### config.mk
export PLATFORM = ihp-sg13g2
export DESIGN_NAME = axi_read_intf_flat
export DESIGN_NICKNAME = d
export VERILOG_FILES = /design/src/rtl/axi_read_intf_if.sv /design/src/rtl/axi_read_intf.sv /design/src/flat_wrapper.sv
export SDC_FILE = /design/constraint.sdc
export NUM_CORES = 1
export LEC_CHECK = 0
export ABC_CLOCK_PERIOD_IN_PS = 1200
export BUFFER_PORTS_ARGS = -buffer_cell sg13g2_buf_2
export CAP_MARGIN = 20
export CORE_MARGIN = 22
export CORE_UTILIZATION = 51
export CTS_CLUSTER_DIAMETER = 50
export DETAILED_ROUTE_END_ITERATION = 6
export PLACE_DENSITY = 0.82
export SLEW_MARGIN = 20
export SYNTH_ARGS = -nofsm -noshare
export SYNTH_HDL_FRONTEND = slang
export SYNTH_SLANG_ARGS = --single-unit
### constraint.sdc
create_clock -name clk -period 1.2 [get_ports clk]
set_input_delay 0.18 -clock clk [delete_from_list [all_inputs] [get_ports clk]]
set_output_delay 0.18 -clock clk [all_outputs]
set_load 0.02 [all_outputs]
### src/rtl/axi_read_intf_if.sv
// AXI4 read-address/read-data channels plus the internal storage read port.
// The slave modport is the design side; the master modport is the bus/storage side.
interface axi_read_intf_if #(
    parameter int ARID_WIDTH   = 8,
    parameter int ARADDR_WIDTH = 11,
    parameter int RDATA_WIDTH  = 32
);
    logic [ARID_WIDTH-1:0]   ARID;
    logic [ARADDR_WIDTH-1:0] ARADDR;
    logic [7:0]              ARLEN;
    logic [2:0]              ARSIZE;
    logic [1:0]              ARBURST;
    logic [3:0]              ARREGION;
    logic                    ARVALID;
    logic                    ARREADY;
    logic [ARID_WIDTH-1:0]   RID;
    logic [RDATA_WIDTH-1:0]  RDATA;
    logic [1:0]              RRESP;
    logic                    RLAST;
    logic                    RVALID;
    logic                    RREADY;
    logic                    axi_rd_req;
    logic [ARADDR_WIDTH-1:0] axi_rd_addr;
    logic [1:0]              axi_rd_region;
    logic                    rd_data_vld;
    logic [RDATA_WIDTH-1:0]  rd_data;
    logic                    rd_err;

    modport slave (
        input  ARID, ARADDR, ARLEN, ARSIZE, ARBURST, ARREGION, ARVALID,
        output ARREADY,
        output RID, RDATA, RRESP, RLAST, RVALID,
        input  RREADY,
        output axi_rd_req, axi_rd_addr, axi_rd_region,
        input  rd_data_vld, rd_data, rd_err
    );

    modport master (
        output ARID, ARADDR, ARLEN, ARSIZE, ARBURST, ARREGION, ARVALID,
        input  ARREADY,
        input  RID, RDATA, RRESP, RLAST, RVALID,
        output RREADY,
        input  axi_rd_req, axi_rd_addr, axi_rd_region,
        output rd_data_vld, rd_data, rd_err
    );
endinterface

### src/rtl/axi_read_intf.sv
// AXI4 read slave: one burst at a time, one internal single-beat request per beat.
// Illegal bursts (size > 4 bytes or reserved burst type) return SLVERR beats with no access.
module axi_read_intf #(
    parameter int ARID_WIDTH   = 8,
    parameter int ARADDR_WIDTH = 11,
    parameter int RDATA_WIDTH  = 32
) (
    input  logic            clk,
    input  logic            rst_n,
    axi_read_intf_if.slave  bus
);
    typedef enum logic [1:0] {
        S_IDLE,
        S_REQ,
        S_WAIT,
        S_SEND
    } state_t;

    state_t                  r_state;
    logic                    r_arready;
    logic [ARID_WIDTH-1:0]   r_id;
    logic [ARADDR_WIDTH-1:0] r_addr;
    logic [7:0]              r_cnt;
    logic [2:0]              r_size;
    logic [1:0]              r_burst;
    logic [1:0]              r_region;
    logic                    r_err;
    logic                    r_req;
    logic [RDATA_WIDTH-1:0]  r_rdata;
    logic [1:0]              r_rresp;
    logic                    r_rlast;
    logic                    r_rvalid;

    logic                    w_ar_hs;
    logic                    w_ar_bad;
    logic                    w_r_hs;
    logic [ARADDR_WIDTH-1:0] w_step;
    logic [ARADDR_WIDTH-1:0] w_next_addr;

    assign w_ar_hs  = bus.ARVALID & r_arready;
    assign w_ar_bad = (bus.ARSIZE > 3'd2) | (bus.ARBURST == 2'b11);
    assign w_r_hs   = r_rvalid & bus.RREADY;

    // WRAP advances like INCR; the adder wraps modulo the address width
    always_comb begin
        w_step = '0;
        unique case (r_size)
            3'd0:    w_step = ARADDR_WIDTH'(1);
            3'd1:    w_step = ARADDR_WIDTH'(2);
            default: w_step = ARADDR_WIDTH'(4);
        endcase
        w_next_addr = r_addr;
        if (r_burst != 2'b00)
            w_next_addr = r_addr + w_step;
    end

    always_ff @(posedge clk or negedge rst_n) begin
        if (!rst_n) begin
            r_state   <= S_IDLE;
            r_arready <= 1'b1;
            r_id      <= '0;
            r_addr    <= '0;
            r_cnt     <= '0;
            r_size    <= '0;
            r_burst   <= '0;
            r_region  <= '0;
            r_err     <= 1'b0;
            r_req     <= 1'b0;
            r_rdata   <= '0;
            r_rresp   <= 2'b00;
            r_rlast   <= 1'b0;
            r_rvalid  <= 1'b0;
        end else begin
            r_req <= 1'b0;
            unique case (r_state)
                S_IDLE: begin
                    if (w_ar_hs) begin
                        r_arready <= 1'b0;
                        r_id      <= bus.ARID;
                        r_addr    <= bus.ARADDR;
                        r_cnt     <= bus.ARLEN;
                        r_size    <= bus.ARSIZE;
                        r_burst   <= bus.ARBURST;
                        r_region  <= bus.ARREGION[1:0];
                        r_err     <= w_ar_bad;
                        if (w_ar_bad) begin
                            r_rdata  <= '0;
                            r_rresp  <= 2'b10;
                            r_rlast  <= (bus.ARLEN == 8'd0);
                            r_rvalid <= 1'b1;
                            r_state  <= S_SEND;
                        end else begin
                            r_req    <= 1'b1;
                            r_state  <= S_REQ;
                        end
                    end
                end
                S_REQ: begin
                    r_state <= S_WAIT;
                end
                S_WAIT: begin
                    if (bus.rd_data_vld) begin
                        r_rdata  <= bus.rd_data;
                        r_rresp  <= bus.rd_err ? 2'b10 : 2'b00;
                        r_rlast  <= (r_cnt == 8'd0);
                        r_rvalid <= 1'b1;
                        r_state  <= S_SEND;
                    end
                end
                S_SEND: begin
                    if (w_r_hs) begin
                        if (r_rlast) begin
                            r_rvalid  <= 1'b0;
                            r_rlast   <= 1'b0;
                            r_arready <= 1'b1;
                            r_state   <= S_IDLE;
                        end else begin
                            r_cnt  <= r_cnt - 8'd1;
                            r_addr <= w_next_addr;
                            if (r_err) begin
                                r_rlast <= (r_cnt == 8'd1);
                            end else begin
                                r_rvalid <= 1'b0;
                                r_rlast  <= 1'b0;
                                r_req    <= 1'b1;
                                r_state  <= S_REQ;
                            end
                        end
                    end
                end
                default: r_state <= S_IDLE;
            endcase
        end
    end

    assign bus.ARREADY       = r_arready;
    assign bus.RID           = r_id;
    assign bus.RDATA         = r_rdata;
    assign bus.RRESP         = r_rresp;
    assign bus.RLAST         = r_rlast;
    assign bus.RVALID        = r_rvalid;
    assign bus.axi_rd_req    = r_req;
    assign bus.axi_rd_addr   = r_addr;
    assign bus.axi_rd_region = r_region;
endmodule

### src/flat_wrapper.sv
// flat-port wrapper written by rule: the top's interface ports become plain ports
module axi_read_intf_flat 
#(
    parameter int ARID_WIDTH   = 8,
    parameter int ARADDR_WIDTH = 11,
    parameter int RDATA_WIDTH  = 32
)
  (clk, rst_n, bus_ARID, bus_ARADDR, bus_ARLEN, bus_ARSIZE, bus_ARBURST, bus_ARREGION, bus_ARVALID, bus_ARREADY, bus_RID, bus_RDATA, bus_RRESP, bus_RLAST, bus_RVALID, bus_RREADY, bus_axi_rd_req, bus_axi_rd_addr, bus_axi_rd_region, bus_rd_data_vld, bus_rd_data, bus_rd_err);
  axi_read_intf_if #(.ARID_WIDTH(ARID_WIDTH), .ARADDR_WIDTH(ARADDR_WIDTH), .RDATA_WIDTH(RDATA_WIDTH)) bus_i ();
  input  logic clk;
  input  logic rst_n;
  input wire logic [$bits(bus_i.ARID)-1:0] bus_ARID;
  input wire logic [$bits(bus_i.ARADDR)-1:0] bus_ARADDR;
  input wire logic [$bits(bus_i.ARLEN)-1:0] bus_ARLEN;
  input wire logic [$bits(bus_i.ARSIZE)-1:0] bus_ARSIZE;
  input wire logic [$bits(bus_i.ARBURST)-1:0] bus_ARBURST;
  input wire logic [$bits(bus_i.ARREGION)-1:0] bus_ARREGION;
  input wire logic [$bits(bus_i.ARVALID)-1:0] bus_ARVALID;
  output wire logic [$bits(bus_i.ARREADY)-1:0] bus_ARREADY;
  output wire logic [$bits(bus_i.RID)-1:0] bus_RID;
  output wire logic [$bits(bus_i.RDATA)-1:0] bus_RDATA;
  output wire logic [$bits(bus_i.RRESP)-1:0] bus_RRESP;
  output wire logic [$bits(bus_i.RLAST)-1:0] bus_RLAST;
  output wire logic [$bits(bus_i.RVALID)-1:0] bus_RVALID;
  input wire logic [$bits(bus_i.RREADY)-1:0] bus_RREADY;
  output wire logic [$bits(bus_i.axi_rd_req)-1:0] bus_axi_rd_req;
  output wire logic [$bits(bus_i.axi_rd_addr)-1:0] bus_axi_rd_addr;
  output wire logic [$bits(bus_i.axi_rd_region)-1:0] bus_axi_rd_region;
  input wire logic [$bits(bus_i.rd_data_vld)-1:0] bus_rd_data_vld;
  input wire logic [$bits(bus_i.rd_data)-1:0] bus_rd_data;
  input wire logic [$bits(bus_i.rd_err)-1:0] bus_rd_err;
  assign bus_i.ARID = bus_ARID;
  assign bus_i.ARADDR = bus_ARADDR;
  assign bus_i.ARLEN = bus_ARLEN;
  assign bus_i.ARSIZE = bus_ARSIZE;
  assign bus_i.ARBURST = bus_ARBURST;
  assign bus_i.ARREGION = bus_ARREGION;
  assign bus_i.ARVALID = bus_ARVALID;
  assign bus_ARREADY = bus_i.ARREADY;
  assign bus_RID = bus_i.RID;
  assign bus_RDATA = bus_i.RDATA;
  assign bus_RRESP = bus_i.RRESP;
  assign bus_RLAST = bus_i.RLAST;
  assign bus_RVALID = bus_i.RVALID;
  assign bus_i.RREADY = bus_RREADY;
  assign bus_axi_rd_req = bus_i.axi_rd_req;
  assign bus_axi_rd_addr = bus_i.axi_rd_addr;
  assign bus_axi_rd_region = bus_i.axi_rd_region;
  assign bus_i.rd_data_vld = bus_rd_data_vld;
  assign bus_i.rd_data = bus_rd_data;
  assign bus_i.rd_err = bus_rd_err;
  axi_read_intf #(.ARID_WIDTH(ARID_WIDTH), .ARADDR_WIDTH(ARADDR_WIDTH), .RDATA_WIDTH(RDATA_WIDTH)) u_core (.clk(clk), .rst_n(rst_n), .bus(bus_i));
endmodule
==> metrics, run 1 <==
status finished with violations; violated checks max-fanout violations; Area growth syn-to-layout 31.2%; TAP cells 0; Max-Cap Viols 0; initial antenna violation count 0; Main synth FF type dfrbpq_1; Vias/cell 5.93; Synthesized Nets 428; dpl cell area 0.00768 mm^2; fill count 581; Routed Metal2 length 7870 um; Post-Layout Cell Count 548; Pre-antenna DRT Iters 4; CTS tree built; Ys Warns 1; clock buffer depth 2; first-pass GRT wire length 22000 um; commonest non-fill, non-tap cell in the layout buf_2; total number of vias 3252; register bit total from synthesis 74; largest net degree at the start of global routing 17; syn_area_per_cell 17.9 um^2; Root Driver buf_4; PwrDens 1130 mW/mm^2; Final nets 618; Synth top area share 0.574; Die X-Extent 155 um; Hold Vio Cnt, Final 0; CTS Sinks 74; CP Max Fanout 8; I/O Pins 133; largest area contributor in the netlist dfrbpq_1; commonest cells after routing, fill and taps aside buf_2 (140), dfrbpq_1 (73), inv_1 (54); die span in y 155 um; min Tclk post-route 1.16 ns; endpoint class of the critical path flop; crit path launch type flop; Slew Viols, Final 0; P_leak 301 nW; final worst-path cycle share 0.969; routed wire length on Metal3 6340 um; std cell rows 29; vias in the first global route 3261; # DRC 0; sequential-to-total area share from yosys stat 0.574; skew final 0.0148 ns; DRT iter0 DRCs 181; Hold WC Path Type primary input to flop; Total Wirelength 14800 um; maximum VDD drop 16100 uV; die area 0.0241 mm^2; Yosys cell types 29; WL Metal4 578 um; worst skew pair latency 0.33 ns; Required @ worst endpoint 1.39 ns; placed cells 514; Worst-path clk slew 0.03 ns; Peak Freq 860 MHz; GRT overflow 0; Mapped Cells 354; Overall Global Routing Usage 0.0823; max-fanout violation count 1; critical path arrival 1.35 ns; routed length per instance 27.0 um; post-route cell area 0.00829 mm^2; Ant. Diodes 0; I/O Buffers 129; slowest CP cell dfrbpq_1; share of cells above drive strength 1 0.301; routability cong. 0.603; WS Path Type flop to flop; Tot Pwr 9.41 mW; RSZ-0062 raised after global routing no; worst-margin pin slew 0.276 ns; Area contributors post-synth dfrbpq_1 (57%), a22oi_1 (7.7%), o21ai_1 (5.2%); Core Region 0.0122 mm^2; crit path cell chain nand4_1, or3_1, nand2_2, buf_2, o21ai_1, a22oi_1; synthesized cell area 0.00632 mm^2; Worst path max stage delay 0.23 ns; TritonCTS Buffers 17; Initial Utilization 0.520; Routed Antenna Nets 0; Setup violations, final 0; DP HPWL 11900 um; Slew headroom 0.890; CTS H-tree lvls 4
synth_stat cells, types with 10 or more instances:
| cell type | n |
|---|---|
| a21oi_1 | 16 |
| a22oi_1 | 45 |
| and2_1 | 11 |
| buf_2 | 13 |
| dfrbpq_1 | 74 |
| inv_1 | 48 |
| mux2_1 | 16 |
| nand2_1 | 11 |
| nand3_1 | 10 |
| nor2_1 | 11 |
| nor3_1 | 12 |
| o21ai_1 | 36 |
routing by layer:
metal / global-route usage / vias to the layer above / share of wire
Metal2: 0.210 / 1471 / 0.53
Metal4: 0.00134 / 2 / 0.039
Metal1: - / 1678 / -
Metal5: 0 / - / 0.0016
Metal3: 0.128 / 101 / 0.43
report_power, final:
| part | internal [mW] | switching [mW] |
|---|---|---|
| Sequential | 4.52 | 0.399 |
| Combinational | 1.17 | 1.67 |
| Clock | 1.02 | 0.640 |
final timing paths:
| path | startpoint | end | slack, ns | cells past startpoint |
|---|---|---|---|---|
| setup / recovery | u_core.r_state[0]$_DFFE_PN0P_ | u_core.bus.axi_rd_addr[6]$_DFFE_PN0P_ | 0.04 | 6 |
| hold / removal | bus_rd_err | u_core.bus.RRESP[1]$_DFFE_PN0P_ | 0.03 | 3 |
| setup reg to reg | u_core.r_state[0]$_DFFE_PN0P_ | u_core.bus.axi_rd_addr[6]$_DFFE_PN0P_ | 0.04 | 6 |
| hold reg to reg | u_core.bus.RRESP[1]$_DFFE_PN0P_ | u_core.bus.RRESP[1]$_DFFE_PN0P_ | 0.29 | 2 |
| max in group asynchronous | rst_n | u_core.bus.axi_rd_addr[7]$_DFFE_PN0P_ | 0.56 | 4 |
| min in group asynchronous | rst_n | u_core.bus.RDATA[25]$_DFFE_PN0P_ | 0.06 | 1 |
stage by stage:
stage / setup slack, ns / util / hold slack (ns) / setup TNS (ns)
finish: 0.0371 / 0.682 / 0.0295 / 0
global route: 0.00270 / 0.682 / 0.00185 / 0
CTS: 0.00609 / 0.669 / 0.0110 / 0
detailed placement: -0.0258 / 0.632 / 0.283 / -0.0455
global placement: 0.0372 / 0.631 / 0.274 / 0
floorplan: 0.124 / - / 0.273 / 0
cell families after synthesis:
group | count (synthesis) | share of synthesized area
flops | 74 | 0.574
buf+inv | 72 | 0.0836
compound gates | 104 | 0.166
mux | 16 | 0.0459
simple gates | 87 | 0.129
other cells | 1 | 0.00115
repair_timing:
item / in CTS / in global routing
setup buffers: 1 / 2
endpoints found under the setup margin: 3 / 41
hold endpoints to repair: 0 / 8
hold buffers: 0 / 8
pin swaps: 0 / 4
cloned: 0 / 0
resized for setup: 0 / 3
final cells by class:
type | count | area (um^2) | share of cell area
timing repair buffer | 195 | 1810 | 0.218
inverter | 48 | 261 | 0.0315
clock inverter | 6 | 32.7 | 0.00394
multi-input combinational | 207 | 2160 | 0.261
tie | 1 | 7.26 | 0.000875
sequential | 74 | 3630 | 0.438
clock buffer | 17 | 392 | 0.0473
worst max-delay path: cells and delay by family, from the launching register on:
kind | cells | cell delay, ns
AOI/OAI and AO/OA | 2 | 0.16
buffers and inverters | 1 | 0.12
DFF | 1 | 0.23
and+or+nand+nor | 3 | 0.51
flip-flops by register name (all words and copies together), names as in the netlist:
name	cells
u_core.bus.RLAST	1
u_core.bus.ARREADY	1
u_core.r_size	3
u_core.bus.axi_rd_addr	11
u_core.r_state	2
u_core.bus.RDATA	32
u_core.bus.axi_rd_req	1
u_core.bus.axi_rd_region	2
u_core.bus.RRESP	1
u_core.r_burst	2
u_core.bus.RID	8
u_core.r_cnt	8
u_core.r_err	1
u_core.bus.RVALID	1
(Power assumes the default switching activity.)
==> run 2, diff against run 1 <==
--- a/config.mk
+++ b/config.mk
@@ -13,6 +13,7 @@
 export CTS_CLUSTER_DIAMETER = 50
 export DETAILED_ROUTE_END_ITERATION = 6
 export PLACE_DENSITY = 0.82
+export REMOVE_ABC_BUFFERS = 1
 export SLEW_MARGIN = 20
 export SYNTH_ARGS = -nofsm -noshare
 export SYNTH_HDL_FRONTEND = slang
==> run 2 against run 1 <==
  * The flow still finishes with violations (max-fanout violations)
  * Design area shrank 0.22%
  * Setup slack better by 0.024 ns
  * Clock-buffer cell count did not move
==> metrics, run 2 (same netlist as run 1, synthesis figures left out) <==
die span in y 155 um (unchanged); # DRC 0 (unchanged); CTS H-tree lvls 4 (unchanged); DP HPWL 12200 um (was 11900 um); Total Wirelength 15600 um (was 14800 um); worst-margin pin slew 0.280 ns (was 0.276 ns); critical path arrival 1.35 ns (about the same); maximum VDD drop 15300 uV (was 16100 uV); PwrDens 1150 mW/mm^2 (was 1130 mW/mm^2); total number of vias 3298 (was 3252); routability cong. 0.586 (was 0.603); worst skew pair latency 0.33 ns (about the same); CTS Sinks 74 (unchanged); Routed Antenna Nets 0 (unchanged); commonest non-fill, non-tap cell in the layout buf_2 (unchanged); post-layout util 0.681 (was 0.682); P_leak 301 nW (about the same); status finished with violations (unchanged); Overall Global Routing Usage 0.0866 (was 0.0823); CP Max Fanout 8 (unchanged); largest net degree at the start of global routing 17 (unchanged); violated checks max-fanout violations (unchanged); std cell rows 29 (unchanged); Final nets 622 (was 618); commonest cells after routing, fill and taps aside buf_2 (143), dfrbpq_1 (73), inv_1 (54) (was buf_2 (140), dfrbpq_1 (73), inv_1 (54)); skew final 0.00412 ns (was 0.0148 ns); Hold WC Path Type primary input to flop (unchanged); WS Path Type flop to flop (unchanged); die area 0.0241 mm^2 (unchanged); final worst-path cycle share 0.949 (was 0.969); Slew headroom 0.888 (was 0.890); first-pass GRT wire length 23400 um (was 22000 um); GRT overflow 0 (unchanged); CTS tree built (unchanged); Pre-antenna DRT Iters 4 (unchanged); placed cells 519 (was 514); Die X-Extent 155 um (unchanged); post-route cell area 0.00827 mm^2 (was 0.00829 mm^2); Core Region 0.0122 mm^2 (unchanged); Area growth syn-to-layout 30.9% (was 31.2%); Root Driver buf_4 (unchanged); Hold Vio Cnt, Final 0 (unchanged); share of cells above drive strength 1 0.312 (was 0.301); Setup violations, final 0 (unchanged); TAP cells 0 (unchanged); Vias/cell 5.97 (was 5.93); clock buffer depth 2 (unchanged); routed length per instance 28.3 um (was 27.0 um); TritonCTS Buffers 17 (unchanged); DRT iter0 DRCs 163 (was 181); Setup WS post-layout 0.0608 ns (was 0.0371 ns); Largest register FFs 32 (unchanged); max-fanout violation count 1 (unchanged); crit path launch type flop (unchanged); Place WS -0.00122 ns (was -0.0258 ns); Post-Layout Cell Count 552 (was 548); Slew Viols, Final 0 (unchanged); min Tclk post-route 1.14 ns (was 1.16 ns); Required @ worst endpoint 1.41 ns (was 1.39 ns); Worst-path clk slew 0.03 ns (about the same); Initial Utilization 0.520 (unchanged); endpoint class of the critical path flop (unchanged); I/O Pins 133 (unchanged); Peak Freq 878 MHz (was 860 MHz); Ant. Diodes 0 (unchanged); Max-Cap Viols 0 (unchanged); I/O Buffers 129 (unchanged); vias in the first global route 3401 (was 3261); dpl cell area 0.00772 mm^2 (was 0.00768 mm^2); initial antenna violation count 0 (unchanged)
## run 2: cell types whose count changed in the layout (fill, tap and decap cells not counted), sizes merged
cell	before	now
buf	204	216
dlygate4sd3	8	0
## run 2: critical path, cell delays in order, from the launching register on
cell and delay [ns]:
dfrbpq_1 0.22, buf_1 0.13, nor2b_1 0.10, and2_1 0.16, buf_8 0.11, buf_2 0.12
a22oi_1 0.11, inv_1 0.07
## run 2: report_power, final
group / total (mW) / internal, mW / switching, mW
logic: 2.95 / 1.22 / 1.74
clock network: 1.68 / 1.02 / 0.661
registers: 4.91 / 4.52 / 0.394
total: 9.54 / 6.75 / 2.79
## run 2: timing repair
item | in CTS | in global routing
hold endpoints to repair | 0 | 0
hold buffers | 0 | 0
cloned | 0 | 0
gates resized for setup | 2 | 11
setup buffers | 2 | 8
endpoints found under the setup margin | 14 | 45
pin swaps | 1 | 7
## run 2: worst paths after layout
kind,startpoint,endpoint,slack [ns],cells after the start
min,bus_ARID[7],u_core.bus.RID[7]$_DFFE_PN0P_,0.04,2
max in group asynchronous,rst_n,u_core.bus.RDATA[30]$_DFFE_PN0P_,0.69,3
max,u_core.r_state[0]$_DFFE_PN0P_,u_core.bus.RDATA[7]$_DFFE_PN0P_,0.06,7
min reg2reg,u_core.bus.RDATA[27]$_DFFE_PN0P_,u_core.bus.RDATA[27]$_DFFE_PN0P_,0.30,2
min in group asynchronous,rst_n,u_core.r_state[0]$_DFFE_PN0P_,0.07,1
max reg2reg,u_core.r_state[0]$_DFFE_PN0P_,u_core.bus.RDATA[7]$_DFFE_PN0P_,0.06,7
## run 2: layout make-up
type	count	area, um^2
Clock buffer	17	392
Clock inverter	6	32.7
Fill cell	577	3880
Inverter	48	261
Multi-Input combinational cell	207	2160
Sequential cell	74	3630
Tie cell	1	7.26
Timing Repair Buffer	199	1790
## run 2: metal layers
metal | share of wire | vias to the layer above | routed length, um | global-route usage
Metal1 | - | 1688 | - | -
Metal2 | 0.52 | 1519 | 8080 | 0.225
Metal3 | 0.44 | 88 | 6940 | 0.131
Metal4 | 0.039 | 3 | 603 | 0.00250
Metal5 | 0.00051 | - | 8 | 0
## run 2: through the flow
stage,setup TNS [ns],hold WS (ns),power [mW]
final,0,0.0408,9.54
after global routing,-0.00473,0.0195,10.0
after CTS,0,0.0265,9.49
after detailed placement,-0.00122,0.292,7.75
after global placement,0,0.279,7.60
after floorplan,-18.19,0.273,6.38
==> run 3, diff against run 2 <==
--- a/config.mk
+++ b/config.mk
@@ -5,14 +5,14 @@
 export SDC_FILE = /design/constraint.sdc
 export NUM_CORES = 1
 export LEC_CHECK = 0
-export ABC_CLOCK_PERIOD_IN_PS = 1200
+export ABC_CLOCK_PERIOD_IN_PS = 1400
 export BUFFER_PORTS_ARGS = -buffer_cell sg13g2_buf_2
 export CAP_MARGIN = 20
-export CORE_MARGIN = 22
-export CORE_UTILIZATION = 51
+export CORE_MARGIN = 18
+export CORE_UTILIZATION = 55
 export CTS_CLUSTER_DIAMETER = 50
 export DETAILED_ROUTE_END_ITERATION = 6
-export PLACE_DENSITY = 0.82
+export PLACE_DENSITY = 0.88
 export REMOVE_ABC_BUFFERS = 1
 export SLEW_MARGIN = 20
 export SYNTH_ARGS = -nofsm -noshare
==> constraint.sdc (replaced) <==
create_clock -name clk -period 1.4 [get_ports clk]
set_input_delay 0.21 -clock clk [delete_from_list [all_inputs] [get_ports clk]]
set_output_delay 0.21 -clock clk [all_outputs]
set_load 0.02 [all_outputs]
==> run 3 against run 2 <==
  * The flow still finishes with violations (max-fanout violations)
  * Clock skew about the same
  * Global-route usage increased by 1.0 points
  * Routed wire length decreased by 8.4%
  * Design area decreased by 2.1%
  * Non-clock buffer count decreased by 15
  * Register-to-register slack improved by 0.05 ns
  * Clock-buffer cell count unchanged
  * Worst hold slack improved by 0.0049 ns
  * Flip-flop and latch count unchanged
  * Setup slack improved by 0.054 ns
  * Cell count decreased by 2.7%
  * Total power decreased by 16%
  * Critical path type unchanged
  * Critical endpoint is now u_core.bus.RDATA[4]$_DFFE_PN0P_
==> metrics, run 3 (same netlist as run 1, synthesis figures left out) <==
TritonCTS Buffers 17 (unchanged); Area growth syn-to-layout 28.1% (was 30.9%); Place WS 0.0966 ns (was -0.00122 ns); Worst path max stage delay 0.25 ns (was 0.22 ns); Post-Layout Cell Count 537 (was 552); Total Wirelength 14300 um (was 15600 um); Vias/cell 6.01 (was 5.97); max-fanout violation count 1 (unchanged); CTS H-tree lvls 4 (unchanged); CP Max Fanout 8 (unchanged); worst-margin pin slew 0.276 ns (was 0.280 ns); Most common cell on crit path buf_1; Initial Utilization 0.560 (was 0.520); largest net degree at the start of global routing 17 (unchanged); commonest cells after routing, fill and taps aside buf_2 (138), dfrbpq_1 (74), inv_1 (54) (was buf_2 (143), dfrbpq_1 (73), inv_1 (54)); Hold EP u_core.r_size[0]$_DFFE_PN0P_ (was u_core.bus.RID[7]$_DFFE_PN0P_); Ant. Diodes 0 (unchanged); std cell rows 28 (was 29); Pre-antenna DRT Iters 4 (unchanged); first-pass GRT wire length 22100 um (was 23400 um); total number of vias 3228 (was 3298); GRT overflow 0 (unchanged); min Tclk post-route 1.29 ns (was 1.14 ns); CTS Sinks 74 (unchanged); RSZ-0062 raised after global routing yes; worst hold start bus_ARSIZE[0] (was bus_ARID[7]); Setup violations, final 0 (unchanged); Slew headroom 0.890 (was 0.888); commonest non-fill, non-tap cell in the layout buf_2 (unchanged); skew final 0.00426 ns (was 0.00412 ns); Cells on Worst Hold Path 3 (was 2); Routed Antenna Nets 0 (unchanged); RR Startpoint u_core.r_state[1]$_DFFE_PN0P_ (was u_core.r_state[0]$_DFFE_PN0P_); crit path launch type flop (unchanged); final worst-path cycle share 0.918 (was 0.949); die span in y 143 um (was 155 um); Slew Viols, Final 0 (unchanged); slowest CP cell dfrbpq_1 (unchanged); crit path cell chain buf_1, nand2_1, o21ai_1, nand3b_1, buf_1, buf_1, a22oi_1, inv_1 (was buf_1, nor2b_1, and2_1, buf_8, buf_2, a22oi_1, inv_1); share of cells above drive strength 1 0.294 (was 0.312); Min Hold Slack 0.0457 ns (was 0.0408 ns); CTS Hold Bufs 0 (unchanged); Root Driver buf_4 (unchanged); routability cong. 0.516 (was 0.586); vias in the first global route 3382 (was 3401); dpl cell area 0.00765 mm^2 (was 0.00772 mm^2); Peak Freq 778 MHz (was 878 MHz); post-route cell area 0.00810 mm^2 (was 0.00827 mm^2); Fin Setup TNS 0 ns (unchanged); Reg-to-Reg End u_core.bus.RDATA[4]$_DFFE_PN0P_ (was u_core.bus.RDATA[7]$_DFFE_PN0P_); Worst-path clk slew 0.03 ns (about the same); maximum VDD drop 17400 uV (was 15300 uV); routed length per instance 26.7 um (was 28.3 um); Die X-Extent 143 um (was 155 um); # DRC 0 (unchanged); WS Path Type flop to flop (unchanged); Core Region 0.0113 mm^2 (was 0.0122 mm^2); P_leak 259 nW (was 301 nW); I/O Buffers 129 (unchanged); Max-Cap Viols 0 (unchanged); Largest register FFs 32 (unchanged); placed cells 513 (was 519); PwrDens 988 mW/mm^2 (was 1150 mW/mm^2); die area 0.0205 mm^2 (was 0.0241 mm^2); fill count 502 (was 577); Setup WS post-layout 0.115 ns (was 0.0608 ns); DRT iter0 DRCs 196 (was 163); Required @ worst endpoint 1.62 ns (was 1.41 ns); Hold Vio Cnt, Final 0 (unchanged); Hold WC Path Type primary input to flop (unchanged); violated checks max-fanout violations (unchanged); worst skew pair latency 0.33 ns (about the same); initial antenna violation count 0 (unchanged); r2r worst-path depth 8 (was 7); critical path arrival 1.50 ns (was 1.35 ns); status finished with violations (unchanged); TAP cells 0 (unchanged); r2r setup slk 0.11 ns (was 0.06 ns); clock buffer depth 2 (unchanged); Overall Global Routing Usage 0.0968 (was 0.0866); endpoint class of the critical path flop (unchanged); I/O Pins 133 (unchanged); Final nets 607 (was 622); DP HPWL 11400 um (was 12200 um); CTS tree built (unchanged)
-- run 3: cell count changes in the layout (fill, tap and decap cells not counted) --
| cell | before | now |
|---|---|---|
| dfrbpq_1 | 73 | 74 |
| dfrbpq_2 | 1 | 0 |
| buf_4 | 8 | 1 |
| buf_1 | 47 | 44 |
| nand2b_2 | 1 | 0 |
| nand2b_1 | 3 | 4 |
| buf_2 | 143 | 138 |
-- run 3: area by class of cell --
class	count	area, um^2	area share
Sequential cell	74	3630	0.448
Multi-Input combinational cell	207	2160	0.267
Timing Repair Buffer	184	1620	0.200
Clock buffer	17	392	0.0484
Inverter	48	261	0.0323
Clock inverter	6	32.7	0.00403
Tie cell	1	7.26	0.000896
-- run 3: worst max-delay path by stage --
stage | start | to | slack, ns | cells past startpoint
2_1_floorplan | bus_ARVALID | u_core.r_cnt[1]$_DFFE_PN0P_ | -0.45 | 5
4_1_cts | u_core.r_state[1]$_DFFE_PN0P_ | u_core.bus.RDATA[4]$_DFFE_PN0P_ | 0.10 | 8
5_1_grt | u_core.r_state[1]$_DFFE_PN0P_ | u_core.bus.RDATA[27]$_DFFE_PN0P_ | -0.02 | 8
3_5_place_dp | bus_ARVALID | u_core.bus.RDATA[4]$_DFFE_PN0P_ | 0.1 | 8
3_3_place_gp | bus_ARVALID | u_core.bus.RID[0]$_DFFE_PN0P_ | 0.10 | 6
6_report | u_core.r_state[1]$_DFFE_PN0P_ | u_core.bus.RDATA[4]$_DFFE_PN0P_ | 0.11 | 8
-- run 3: routing by layer --
metal,vias to the layer above,routed length [um],track usage
Metal3,79,6670,0.152
Metal2,1487,7250,0.245
Metal1,1658,-,-
Metal5,-,24,0
Metal4,4,369,0.000918
-- run 3: power by group --
part | internal, mW | total (mW) | switching [mW]
Clock | 0.873 | 1.43 | 0.559
Combinational | 0.942 | 2.35 | 1.41
Sequential | 3.87 | 4.22 | 0.351
-- run 3: per-stage QoR --
stage | power (mW) | util
after floorplan | 5.47 | -
after global placement | 6.43 | 0.677
after detailed placement | 6.55 | 0.678
after CTS | 8.00 | 0.716
after global routing | 8.42 | 0.718
final | 8.00 | 0.718
-- run 3: repair_timing --
item                       CTS  global route
setup buffers                0             1
resized for setup            0             1
setup endpoints to repair    0             6
-- run 3: worst max-delay path: cells and delay by family, from the launching register on --
family          cells  cell delay [ns]
flops               1             0.25
buf+inv             4             0.53
compound gates      2             0.21
simple gates        2             0.19
